$ cat src/rtl/lfsr_period_monitor_pkg.sv
// Shared types for the LFSR period monitor: FSM encoding and the expected-period helper.
package lfsr_mon_pkg;

  typedef enum logic [1:0] {
    IDLE = 2'd0,
    SYNC = 2'd1,
    MEAS = 2'd2,
    DONE = 2'd3
  } mon_state_e;

  // A full-length sequence that includes the all-zero state revisits zero every 2**width samples.
  function automatic int EXPECTED_PERIOD(input int width);
    return 1 << width;
  endfunction

endpackage

$ cat src/rtl/lfsr_period_monitor_if.sv
// Sample stream in, run control in, status/result out for the LFSR period monitor.
interface lfsr_period_monitor_if #(
  parameter int WIDTH = 8
);
  logic             start;
  logic             in_valid;
  logic [WIDTH-1:0] in_data;
  logic             busy;
  logic             done;
  logic             pass;
  logic             err_early;
  logic             err_late;
  logic             err_dup;
  logic [WIDTH:0]   last_period;
  logic [7:0]       periods_seen;

  modport master (
    output start, in_valid, in_data,
    input  busy, done, pass, err_early, err_late, err_dup, last_period, periods_seen
  );

  modport slave (
    input  start, in_valid, in_data,
    output busy, done, pass, err_early, err_late, err_dup, last_period, periods_seen
  );
endinterface

$ cat src/rtl/lfsr_period_monitor_seen_map.sv
// One bit per possible sample value; reports whether the current value was already seen.
module lfsr_seen_map
  import lfsr_mon_pkg::*;
#(
  parameter int WIDTH = 8
) (
  input  logic             clk,
  input  logic             rst,
  input  logic             clear,
  input  logic             set,
  input  logic [WIDTH-1:0] index,
  output logic             hit
);

  localparam int N = EXPECTED_PERIOD(WIDTH);

  logic [N-1:0] map_q, map_d;

  always_comb begin
    map_d = map_q;
    if (clear)    map_d        = '0;
    else if (set) map_d[index] = 1'b1;
  end

  always_ff @(posedge clk) begin
    if (!rst) map_q <= '0;
    else      map_q <= map_d;
  end

  assign hit = map_q[index];

endmodule

$ cat src/rtl/lfsr_period_monitor.sv
// On-chip BIST checker: verifies zero recurs exactly every 2**WIDTH accepted samples for PERIODS periods.
// Optional duplicate-value detection within a period is enabled by defining LFSR_MON_DUP_CHECK_EN.
module lfsr_period_monitor
  import lfsr_mon_pkg::*;
#(
  parameter int WIDTH   = 8,
  parameter int PERIODS = 2
) (
  input  logic                 clk,
  input  logic                 rst,
  lfsr_period_monitor_if.slave mon
);

  localparam int             EXP    = EXPECTED_PERIOD(WIDTH);
  localparam logic [WIDTH:0] EXP_W  = (WIDTH+1)'(EXP);
  localparam logic [WIDTH:0] LAST_W = (WIDTH+1)'(EXP - 1);
  localparam logic [WIDTH:0] ONE_W  = (WIDTH+1)'(1);
  localparam logic [7:0]     PER_W  = 8'(PERIODS);

  mon_state_e     state_q, state_d;
  logic [WIDTH:0] cnt_q, cnt_d, cnt_inc;
  logic [WIDTH:0] lp_q, lp_d;
  logic [7:0]     ps_q, ps_d, ps_inc;
  logic           early_q, early_d;
  logic           late_q, late_d;
  logic           dup_q, dup_d;
  logic           pass_q, pass_d;
  logic           done_q, done_d;
  logic           busy_q, busy_d;

  logic acc, is_zero;
  logic map_clr, map_set, map_hit;

  assign acc     = mon.in_valid;
  assign is_zero = (mon.in_data == '0);
  assign cnt_inc = cnt_q + ONE_W;
  assign ps_inc  = ps_q + 8'd1;

  always_comb begin
    state_d = state_q;
    cnt_d   = cnt_q;
    lp_d    = lp_q;
    ps_d    = ps_q;
    early_d = early_q;
    late_d  = late_q;
    dup_d   = dup_q;
    pass_d  = pass_q;
    map_clr = 1'b0;
    map_set = 1'b0;

    unique case (state_q)
      IDLE: begin
        if (mon.start) begin
          state_d = SYNC;
          cnt_d   = '0;
          lp_d    = '0;
          ps_d    = '0;
          early_d = 1'b0;
          late_d  = 1'b0;
          dup_d   = 1'b0;
          pass_d  = 1'b0;
        end
      end
      SYNC: begin
        if (acc) begin
          if (is_zero) begin
            state_d = MEAS;
            cnt_d   = '0;
            map_clr = 1'b1;
          end else begin
            cnt_d = cnt_inc;
            if (cnt_inc == EXP_W) begin
              late_d  = 1'b1;
              state_d = DONE;
            end
          end
        end
      end
      MEAS: begin
        if (acc) begin
          if (is_zero) begin
            lp_d    = cnt_inc;
            ps_d    = ps_inc;
            cnt_d   = '0;
            map_clr = 1'b1;
            if (cnt_inc < EXP_W) begin
              early_d = 1'b1;
              state_d = DONE;
            end else if (ps_inc == PER_W) begin
              state_d = DONE;
            end
          end else if (cnt_q == LAST_W) begin
            // Late takes priority over a duplicate on the same sample.
            late_d  = 1'b1;
            lp_d    = EXP_W;
            state_d = DONE;
          end else if (map_hit) begin
            dup_d   = 1'b1;
            state_d = DONE;
          end else begin
            cnt_d   = cnt_inc;
            map_set = 1'b1;
          end
        end
      end
      DONE: state_d = IDLE;
      default: state_d = IDLE;
    endcase

    // Registered outputs are decoded from the next state so they align with the state register.
    done_d = (state_d == DONE);
    busy_d = (state_d == SYNC) || (state_d == MEAS);
    if (state_d == DONE) pass_d = ~(early_d | late_d | dup_d);
  end

  always_ff @(posedge clk) begin
    if (!rst) begin
      state_q <= IDLE;
      cnt_q   <= '0;
      lp_q    <= '0;
      ps_q    <= '0;
      early_q <= 1'b0;
      late_q  <= 1'b0;
      dup_q   <= 1'b0;
      pass_q  <= 1'b0;
      done_q  <= 1'b0;
      busy_q  <= 1'b0;
    end else begin
      state_q <= state_d;
      cnt_q   <= cnt_d;
      lp_q    <= lp_d;
      ps_q    <= ps_d;
      early_q <= early_d;
      late_q  <= late_d;
      dup_q   <= dup_d;
      pass_q  <= pass_d;
      done_q  <= done_d;
      busy_q  <= busy_d;
    end
  end

`ifdef LFSR_MON_DUP_CHECK_EN
  lfsr_seen_map #(
    .WIDTH (WIDTH)
  ) u_seen_map (
    .clk   (clk),
    .rst   (rst),
    .clear (map_clr),
    .set   (map_set),
    .index (mon.in_data),
    .hit   (map_hit)
  );
`else
  logic unused_map;
  assign unused_map = map_clr ^ map_set;
  assign map_hit    = 1'b0;
`endif

  assign mon.busy         = busy_q;
  assign mon.done         = done_q;
  assign mon.pass         = pass_q;
  assign mon.err_early    = early_q;
  assign mon.err_late     = late_q;
  assign mon.err_dup      = dup_q;
  assign mon.last_period  = lp_q;
  assign mon.periods_seen = ps_q;

endmodule

$ cat src/flat_wrapper.sv
// flat-port wrapper written by rule: the top's interface ports become plain ports
module lfsr_period_monitor_flat import lfsr_mon_pkg::*;
#(
  parameter int WIDTH   = 8,
  parameter int PERIODS = 2
)
  (clk, rst, mon_start, mon_in_valid, mon_in_data, mon_busy, mon_done, mon_pass, mon_err_early, mon_err_late, mon_err_dup, mon_last_period, mon_periods_seen);
  lfsr_period_monitor_if #(.WIDTH(WIDTH)) mon_i ();
  input  logic clk;
  input  logic rst;
  input wire logic [$bits(mon_i.start)-1:0] mon_start;
  input wire logic [$bits(mon_i.in_valid)-1:0] mon_in_valid;
  input wire logic [$bits(mon_i.in_data)-1:0] mon_in_data;
  output wire logic [$bits(mon_i.busy)-1:0] mon_busy;
  output wire logic [$bits(mon_i.done)-1:0] mon_done;
  output wire logic [$bits(mon_i.pass)-1:0] mon_pass;
  output wire logic [$bits(mon_i.err_early)-1:0] mon_err_early;
  output wire logic [$bits(mon_i.err_late)-1:0] mon_err_late;
  output wire logic [$bits(mon_i.err_dup)-1:0] mon_err_dup;
  output wire logic [$bits(mon_i.last_period)-1:0] mon_last_period;
  output wire logic [$bits(mon_i.periods_seen)-1:0] mon_periods_seen;
  assign mon_i.start = mon_start;
  assign mon_i.in_valid = mon_in_valid;
  assign mon_i.in_data = mon_in_data;
  assign mon_busy = mon_i.busy;
  assign mon_done = mon_i.done;
  assign mon_pass = mon_i.pass;
  assign mon_err_early = mon_i.err_early;
  assign mon_err_late = mon_i.err_late;
  assign mon_err_dup = mon_i.err_dup;
  assign mon_last_period = mon_i.last_period;
  assign mon_periods_seen = mon_i.periods_seen;
  lfsr_period_monitor #(.WIDTH(WIDTH), .PERIODS(PERIODS)) u_core (.clk(clk), .rst(rst), .mon(mon_i));
endmodule
$ cat config.mk
export PLATFORM = ihp-sg13g2
export DESIGN_NAME = lfsr_period_monitor_flat
export DESIGN_NICKNAME = d
export VERILOG_FILES = /design/src/rtl/lfsr_period_monitor_pkg.sv /design/src/rtl/lfsr_period_monitor_if.sv /design/src/rtl/lfsr_period_monitor_seen_map.sv /design/src/rtl/lfsr_period_monitor.sv /design/src/flat_wrapper.sv
export SDC_FILE = /design/constraint.sdc
export NUM_CORES = 1
export LEC_CHECK = 0
export BUFFER_PORTS_ARGS = -buffer_cell sg13g2_buf_2
export CORE_MARGIN = 18
export CORE_UTILIZATION = 57
export DETAILED_ROUTE_END_ITERATION = 8
export PLACE_DENSITY = 0.92
export SYNTH_ARGS = -nofsm -noshare
export SYNTH_HDL_FRONTEND = slang
export SYNTH_SLANG_ARGS = --single-unit
$ cat constraint.sdc
create_clock -name clk -period 1.43 [get_ports clk]
set_input_delay 0.0715 -clock clk [delete_from_list [all_inputs] [get_ports clk]]
set_output_delay 0.0715 -clock clk [all_outputs]
set_load 0.01 [all_outputs]
==> results_dict.tcl, run 1 <==
set metrics [dict create \
    cts_resized 0 \
    fin_crit_ns 1.371 \
    setup_violations 0 \
    cts_tree "done" \
    synth_area_per_cell_um2 15.77 \
    grt_pass1_wl_um 10850 \
    dp_hpwl_um 5294 \
    cts_sinks 34 \
    vias 1832 \
    drive_above_1_share_pct 16.25 \
    ios 35 \
    synthesis.area_um2 3563 \
    drc_errors 0 \
    status "complete, no violations" \
    grt_overflow_total 0 \
    start_kind "flip-flop" \
    fillers 272 \
    multi_input_area_um2 1740 \
    cap_violations 0 \
    slew_viol_final 0 \
    hold_viol 0 \
    critPathMaxFanout 5 \
    ys_seq_area_share_pct 46.74 \
    fin_worst_skew_ns 0.006902 \
    drv_fanout 0 \
    insertion_delay_ns 0.22 \
    cts_buffers 9 \
    critPathRequiredTime_ns 1.53 \
    grt_max_degree 9 \
    synth.distinct_cells 32 \
    area_delta_synth_final_pct 21.59 \
    start_util_pct 59.88 \
    slew_headroom_pct 88.60 \
    wl_um 6920 \
    fin_crit_sh_pct 95.90 \
    clk_path_buf_depth 2 \
    seqCellArea_um2 1666 \
    max_freq_ghz 0.7292 \
    clockRootBuffer "buf_4" \
    grt_use_total_pct 7.528 \
    wl_per_cell_um 21.63 \
    crit_arrival_ns 1.47 \
    nets 328 \
    dr.first_iter.drc_count 117 \
    ant_nets 0 \
    io_buffers 34 \
    gp_congestion 0.5179 \
    die_h_um 115.1 \
    synth_seq_cells 34 \
    via_per_inst 5.725 \
    htree_levels 3 \
    worstSetupEndpointType "flip-flop" \
    fp.coreArea_um2 5951 \
    yosysWarnings 1 \
    num_rows 20 \
    die_w_um 115.1 \
    antenna_found_initial 0 \
    dr.pass1.iters 4 \
    dieArea_um2 13240 \
    synth_cells 226 \
    clk_pin_slew_worst_paths_ns 0.04 \
    num_antenna_cells 0 \
    critPathKind "reg2reg" \
    setup_tns_ns 0 \
    power_density_nw_per_um2 431.0 \
    worst_pin_slew_ns 0.2859 \
    hold_class "in2reg" \
    taps 0 \
    ir_drop_uv 4021 \
    grt_pass1_vias 1799 \
    whs_ns 0.05172 \
    p_leak_nw 124.9 \
]
flip-flops by register name, indices dropped and copies added, names as in the netlist:
register	count
u_core.mon.periods_seen	8
u_core.cnt_q	9
u_core.mon.err_dup	1
u_core.state_q	2
u_core.mon.done	1
u_core.mon.pass	1
u_core.mon.err_late	1
u_core.mon.err_early	1
u_core.mon.busy	1
u_core.mon.last_period	9
Yosys cell counts:
library cell  count  area (um2)
dfrbpq_1         34        1666
nand2_1          22       159.7
o21ai_1          22       199.6
a21oi_1          17       154.2
nand3_1          16       145.2
nor2_1           14       101.6
and2_1           10       90.72
inv_1             9       48.99
nand2b_1          8       72.58
or2_1             8       72.58
a22oi_1           6       65.09
xnor2_1           6       87.09
and3_1            5       63.50
mux2_1            5       90.72
nor3_1            5       45.36
nand3b_1          4       50.80
nor4_1            4       43.55
buf_1             3       21.77
buf_2             3       27.22
nor2b_1           3       27.22
nor4_2            3       65.32
xor2_1            3       43.55
a221oi_1          2       29.03
and4_1            2       29.03
buf_4             2       29.03
nand2_2           2       21.77
nand4_1           2       21.77
nor3_2            2       32.66
a21o_1            1       12.70
a21oi_2           1       14.52
buf_8             1       23.59
tiehi             1       7.258
cell type report:
type | instances | share of cell area, %
Multi-Input combinational cell | 173 | 40.16
Sequential cell | 34 | 38.44
Timing Repair Buffer | 55 | 10.80
Tie cell | 34 | 5.695
Clock buffer | 9 | 3.015
Inverter | 9 | 1.131
Clock inverter | 6 | 0.7538
routing by layer:
metal	global-route usage [%]	vias to the layer above	routed length, um
Metal4	0	2	246
Metal3	11.50	56	2980
Metal1	-	964	-
Metal5	0	-	8
Metal2	19.57	810	3685
stage by stage:
stage,setup WS (ns),utilization (%),total power [mW],std cells,instance area (um2)
final,0.05864,72.80,1.868,320,4333
after global routing,-0.02614,72.80,1.926,320,4333
after CTS,0.07550,72.20,1.875,316,4297
after detailed placement,0.08546,69.45,1.408,301,4133
after global placement,0.1467,69.45,1.404,301,4133
after floorplan,0.2146,-,1.378,259,3803
report_power, final:
group          switching (mW)  internal [mW]
Sequential            0.00438           1.29
Combinational          0.0650         0.0347
Clock                   0.229          0.243
path summary, 6_finish.rpt:
path / from / end / slack (ns) / cells past startpoint
max reg2reg: u_core.cnt_q[1]$_SDFFE_PN0P_ / u_core.mon.busy$_SDFF_PN0_ / 0.06 / 7
min: rst / u_core.cnt_q[8]$_SDFFE_PN0P_ / 0.05 / 2
min reg2reg: u_core.mon.err_dup$_SDFF_PN0_ / u_core.mon.err_dup$_SDFF_PN0_ / 0.29 / 1
max: u_core.cnt_q[1]$_SDFFE_PN0P_ / u_core.mon.busy$_SDFF_PN0_ / 0.06 / 7
timing repair:
item	CTS	global route
endpoints found under the setup margin	0	8
setup buffers	0	4
hold buffers	0	0
critical path, stage by stage, from the launching register on:
cell and delay (ns):
dfrbpq_1 0.23, nand3_1 0.22, buf_1 0.13, nor3_2 0.13
xor2_1 0.12, a22oi_1 0.18, or2_1 0.13, and3_1 0.11
cell families (layout without fill, tap and decap cells):
group | Yosys count | in the layout | synth area share, %
AO/OA/AOI/OAI | 49 | 49 | 13.33
XOR/XNOR | 9 | 9 | 3.666
buffers and inverters | 18 | 79 | 4.226
flip-flops | 34 | 34 | 46.74
multiplexers | 5 | 5 | 2.546
other | 1 | 34 | 0.2037
AND/OR/NAND/NOR | 110 | 110 | 29.28
cells in the final DEF (no fill, tap or decap), drive strengths merged:
master,Yosys,layout
and3,5,5
and2,10,10
nor2,14,14
nand4,2,2
nand2b,8,8
o21ai,22,22
xnor2,6,6
mux2,5,5
nand3b,4,4
xor2,3,3
nor4,7,7
a21o,1,1
a221oi,2,2
and4,2,2
nor3,7,7
or2,8,8
nand3,16,16
inv,9,15
buf,9,64
dfrbpq,34,34
tiehi,1,34
a22oi,6,6
nor2b,3,3
a21oi,18,18
nand2,24,24
(Power assumes the default switching activity.)
==> run 2: changes to the inputs <==
--- a/config.mk
+++ b/config.mk
@@ -9,7 +9,8 @@
 export CORE_MARGIN = 18
 export CORE_UTILIZATION = 57
 export DETAILED_ROUTE_END_ITERATION = 8
-export PLACE_DENSITY = 0.92
+export PLACE_DENSITY_LB_ADDON = 0.25
 export SYNTH_ARGS = -nofsm -noshare
 export SYNTH_HDL_FRONTEND = slang
 export SYNTH_SLANG_ARGS = --single-unit
+export TNS_END_PERCENT = 5
==> run 2 against run 1 <==
  * Die area unchanged
  * Sequential cell count unchanged
  * Fmax increased by 2.8%
  * Critical path type unchanged
  * Largest cell class unchanged
  * Highest routed layer is now Metal4
  * Largest power group unchanged
  * Combinational power about the same
==> results_dict.tcl, run 2 (synthesis gave the netlist of run 1 again) <==
set metrics [dict create \
    slew_viol_final 0 \
    insertion_delay_ns 0.22 \
    clockRootBuffer "buf_4" \
    area_delta_synth_final_pct 22.30 \
    start_kind "flip-flop" \
    wl_um 6449 \
    ant_nets 0 \
    setup_tns_ns 0 \
    crit_arrival_ns 1.43 \
    wl_metal4_um 232 \
    swShare_pct 16.08 \
    dr.first_iter.drc_count 76 \
    via_per_inst 5.578 \
    drc_errors 0 \
    drive_above_1_share_pct 17.08 \
    die_w_um 115.1 \
    r2r_cells 8 \
    p_switching_mw 0.3009 \
    r2r-end "u_core.cnt_q[0]$_SDFFE_PN0P_" \
    hold_buffers 0 \
    dr.pass1.iters 4 \
    numPlacedInstances 304 \
    fillers 301 \
    p_clk_share_pct 25.4 \
    holdCritStartpoint "rst" \
    grt_use_total_pct 7.113 \
    rsz0062_at_grt "no" \
    p_leak_nw 115.6 \
    nets 330 \
    layout_common_cells "buf_2, dfrbpq_1, tiehi" \
    wl_per_cell_um 20.03 \
    final_common_cell "buf_2" \
    grt_pass1_vias 1826 \
    slew_headroom_pct 87.83 \
    hold_viol 0 \
    min_to "u_core.mon.err_dup$_SDFF_PN0_" \
    antenna_found_initial 0 \
    cts_tree "done" \
    dieArea_um2 13240 \
    hold_depth 2 \
    fin_worst_skew_ns 0.007009 \
    p_seq_share_pct 69.3 \
    setup_violations 0 \
    num_antenna_cells 0 \
    cts_buffers 9 \
    ios 35 \
    die_h_um 115.1 \
    fin_crit_sh_pct 93.30 \
    r2r_setup_slack_ns 0.1 \
    start_util_pct 59.88 \
    critPathKind "reg2reg" \
    vias 1796 \
    metal3_length_um 2760 \
    taps 0 \
    gp_congestion 0.4669 \
    htree_levels 3 \
    dp_hpwl_um 4954 \
    grt_pass1_wl_um 10240 \
    cap_violations 0 \
    cts_sinks 34 \
    clk_path_buf_depth 2 \
    clk_pin_slew_worst_paths_ns 0.04 \
    hold_class "in2reg" \
    comb_power_share_pct 5.4 \
    wl_metal2_um 3456 \
    ir_drop_uv 3705 \
    num_rows 20 \
    max_freq_ghz 0.7495 \
    fin_crit_ns 1.334 \
    drv_fanout 0 \
    io_buffers 34 \
    grt_overflow_total 0 \
    worstSetupEndpointType "flip-flop" \
    fp.coreArea_um2 5951 \
    power_density_nw_per_um2 429.3 \
    grt_max_degree 9 \
    critPathMaxFanout 6 \
    critPathRequiredTime_ns 1.52 \
    worst_pin_slew_ns 0.3051 \
    status "complete, no violations" \
    final_cells 322 \
    p_int_mw 1.570 \
    worstReg2RegStart "u_core.cnt_q[2]$_SDFFE_PN0P_" \
]
## run 2: cell types whose count changed in the layout (fill, tap and decap cells not counted), sizes merged
cell	change
buf	+2
## run 2: layout make-up
type                       count  area (um2)  share of cell area, %
clock inverter                 6       32.66                 0.7494
timing repair buffer          57       493.5                  11.32
clock buffer                   9       130.6                  2.998
tie                           34       246.8                  5.662
inverter                       9       48.99                  1.124
sequential                    34        1666                  38.22
multi-input combinational    173        1740                  39.93
## run 2: critical path, cell delays in order (launching register included)
cell,delay (ns)
dfrbpq_1,0.21
nand3_1,0.11
buf_4,0.11
nor4_1,0.14
a21oi_1,0.12
or2_1,0.19
buf_1,0.14
mux2_1,0.13
nor2_1,0.07
## run 2: power by group through the flow
stage	sequential (mW)	combinational, mW	clock (mW)
final	1.30	0.100	0.474
after global routing	1.30	0.112	0.526
after CTS	1.30	0.0982	0.488
after detailed placement	1.31	0.0969	0
after global placement	1.31	0.0956	0
after floorplan	1.31	0.0656	0
## run 2: timing repair
action	in CTS	in global routing
setup endpoints to repair	0	12
setup buffers	0	3
resized for setup	0	0
## run 2: per-layer routing
layer / vias to the layer above / global-route usage, % / share of wire [%]
Metal5: - / 0 / 0
Metal4: 0 / 0 / 3.6
Metal3: 45 / 10.91 / 43
Metal2: 782 / 18.43 / 54
Metal1: 969 / - / -
## run 2: through the flow
| step | cell area, um2 | setup slack (ns) | utilization [%] | power, mW | hold WS, ns |
|---|---|---|---|---|---|
| after floorplan | 3803 | 0.2146 | - | 1.378 | 0.1928 |
| final | 4358 | 0.09583 | 73.23 | 1.871 | 0.07783 |
| after global placement | 4159 | 0.1148 | 69.88 | 1.407 | 0.2826 |
| after detailed placement | 4159 | 0.07878 | 69.88 | 1.409 | 0.2859 |
| after global routing | 4358 | 0.003586 | 73.23 | 1.933 | 0.06154 |
| after CTS | 4322 | 0.05056 | 72.62 | 1.882 | 0.06807 |
## run 2: worst max-delay path by stage
stage,endpoint,depth (start not counted),startpoint
floorplan,u_core.cnt_q[8]$_SDFFE_PN0P_,8,u_core.cnt_q[0]$_SDFFE_PN0P_
global placement,u_core.cnt_q[5]$_SDFFE_PN0P_,6,u_core.cnt_q[1]$_SDFFE_PN0P_
detailed placement,u_core.cnt_q[0]$_SDFFE_PN0P_,7,u_core.cnt_q[1]$_SDFFE_PN0P_
CTS,u_core.cnt_q[0]$_SDFFE_PN0P_,7,u_core.cnt_q[1]$_SDFFE_PN0P_
global route,u_core.cnt_q[0]$_SDFFE_PN0P_,8,u_core.cnt_q[2]$_SDFFE_PN0P_
finish,u_core.cnt_q[0]$_SDFFE_PN0P_,8,u_core.cnt_q[2]$_SDFFE_PN0P_
==> run 3: changes to the inputs <==
--- a/config.mk
+++ b/config.mk
@@ -10,6 +10,7 @@
 export CORE_UTILIZATION = 57
 export DETAILED_ROUTE_END_ITERATION = 8
 export PLACE_DENSITY_LB_ADDON = 0.25
+export REMOVE_ABC_BUFFERS = 1
 export SYNTH_ARGS = -nofsm -noshare
 export SYNTH_HDL_FRONTEND = slang
 export SYNTH_SLANG_ARGS = --single-unit
==> run 3 against run 2 <==
  * Sequential share of layout area down 0.11 points
  * Final area grew 0.29%
  * Clock power decreased by 2%
  * Power is 0.41% lower
  * Worst setup slack worse by 0.037 ns
  * Sequential cell count unchanged
  * Wire length rose by 2.9%
  * Non-clock buffer count is 1 higher
  * Hold slack improved by 0.031 ns
  * Via count increased by 2.7%
  * Critical path type unchanged
==> results_dict.tcl, run 3 (synthesis gave the netlist of run 1 again) <==
set metrics [dict create \
    status "complete, no violations" \
    dp_hpwl_um 5138 \
    p_leak_nw 119.4 \
    drive_above_1_share_pct 17.03 \
    ios 35 \
    layout_common_cells "buf_2, dfrbpq_1, tiehi" \
    cap_violations 0 \
    fin_worst_skew_ns 0.006372 \
    start_kind "flip-flop" \
    insertion_delay_ns 0.22 \
    num_antenna_cells 0 \
    power_density_nw_per_um2 426.3 \
    r2r-end "u_core.cnt_q[3]$_SDFFE_PN0P_" \
    ant_nets 0 \
    drv_fanout 0 \
    antenna_found_initial 0 \
    final_core_util_pct 73.45 \
    slew_viol_final 0 \
    cts_buffers 9 \
    vias 1845 \
    min_to "u_core.mon.err_late$_SDFF_PN0_" \
    taps 0 \
    grt_pass1_vias 1794 \
    start_util_pct 59.88 \
    cts_sinks 34 \
    setup_violations 0 \
    holdCritStartpoint "mon_in_valid" \
    cts_tree "done" \
    grt_pass1_wl_um 10510 \
    worstSetupEndpointType "flip-flop" \
    whs_ns 0.1091 \
    critPathRequiredTime_ns 1.53 \
    slowest_stage "dfrbpq_1" \
    multi_input_area_um2 1740 \
    clk_path_buf_depth 2 \
    placed_cell_area_um2 4155 \
    nets 331 \
    worst_pin_slew_ns 0.3145 \
    dr.pass1.iters 4 \
    via_per_inst 5.712 \
    wl_um 6638 \
    grt_overflow_total 0 \
    crit_arrival_ns 1.47 \
    die_w_um 115.1 \
    r2r_setup_slack_ns 0.06 \
    htree_levels 3 \
    path_cells "nand3_1, buf_4, nor4_1, a21oi_1, or2_1, buf_1, a21oi_1, or2_1" \
    clockRootBuffer "buf_4" \
    metal3_length_um 2744 \
    ir_drop_uv 7430 \
    grt_use_total_pct 7.345 \
    critPathMaxFanout 7 \
    fin_area_um2 4371 \
    die_h_um 115.1 \
    slowest_delay_ns 0.22 \
    fillers 277 \
    wl_per_cell_um 20.55 \
    wl_metal4_um 281 \
    hold_class "in2reg" \
    max_freq_ghz 0.7291 \
    io_buffers 34 \
    seqCellArea_um2 1666 \
    drc_errors 0 \
    fin_crit_ns 1.372 \
    dieArea_um2 13240 \
    worstReg2RegStart "u_core.cnt_q[1]$_SDFFE_PN0P_" \
    fin_crit_sh_pct 95.92 \
    gp_congestion 0.4710 \
    clk_pin_slew_worst_paths_ns 0.04 \
    final_common_cell "buf_2" \
    critPathKind "reg2reg" \
    hold_viol 0 \
    setup_tns_ns 0 \
    r2r_cells 8 \
    dr.first_iter.drc_count 114 \
    fp.coreArea_um2 5951 \
    area_delta_synth_final_pct 22.66 \
    num_rows 20 \
    grt_max_degree 9 \
    slew_headroom_pct 87.46 \
    wl_metal2_um 3563 \
    hold_depth 3 \
]
-- run 3: worst max path at each step --
stage | from | to | slack, ns
2_1_floorplan | u_core.cnt_q[0]$_SDFFE_PN0P_ | u_core.mon.last_period[0]$_SDFFE_PN0P_ | -0.19
3_3_place_gp | u_core.cnt_q[1]$_SDFFE_PN0P_ | u_core.cnt_q[3]$_SDFFE_PN0P_ | 0.17
3_5_place_dp | u_core.cnt_q[1]$_SDFFE_PN0P_ | u_core.cnt_q[6]$_SDFFE_PN0P_ | 0.10
4_1_cts | u_core.cnt_q[1]$_SDFFE_PN0P_ | u_core.cnt_q[3]$_SDFFE_PN0P_ | 0.04
5_1_grt | u_core.cnt_q[1]$_SDFFE_PN0P_ | u_core.cnt_q[3]$_SDFFE_PN0P_ | -0.006
6_report | u_core.cnt_q[1]$_SDFFE_PN0P_ | u_core.cnt_q[3]$_SDFFE_PN0P_ | 0.06
-- run 3: layout make-up --
class	instances	share of cell area (%)
clock buffer	9	2.989
clock inverter	6	0.7472
inverter	9	1.121
multi-input combinational	173	39.81
sequential	34	38.11
tie	34	5.645
timing repair buffer	58	11.58
-- run 3: power by group --
| group | internal (mW) | total [mW] | switching, mW |
|---|---|---|---|
| registers | 1.29 | 1.30 | 0.00398 |
| logic | 0.0373 | 0.103 | 0.0653 |
| clock network | 0.243 | 0.465 | 0.222 |
-- run 3: repair_timing --
action                                  4_1_cts  5_1_grt
setup buffers                                 0        4
endpoints found under the setup margin        0       13
hold buffers                                  0        0
resized for setup                             0        1
-- run 3: critical path, delay by kind of cell (launching register included) --
kind            cells  cell delay (ns)
simple gates        4             0.58
compound gates      2             0.22
flops               1             0.22
buf+inv             2             0.24
-- run 3: per-layer routing --
metal / track usage (%) / part of all wire (%) / up-vias
Metal1: - / - / 968
Metal2: 18.83 / 54 / 806
Metal3: 11.30 / 41 / 67
Metal4: 0.1466 / 4.2 / 4
Metal5: 0 / 0.72 / -
-- run 3: metrics by stage --
stage	total power, mW	std cells	setup WS [ns]
after floorplan	1.365	250	-0.1876
after global placement	1.408	304	0.1681
after detailed placement	1.409	304	0.1018
after CTS	1.872	319	0.03600
after global routing	1.926	323	-0.005787
final	1.863	323	0.05836
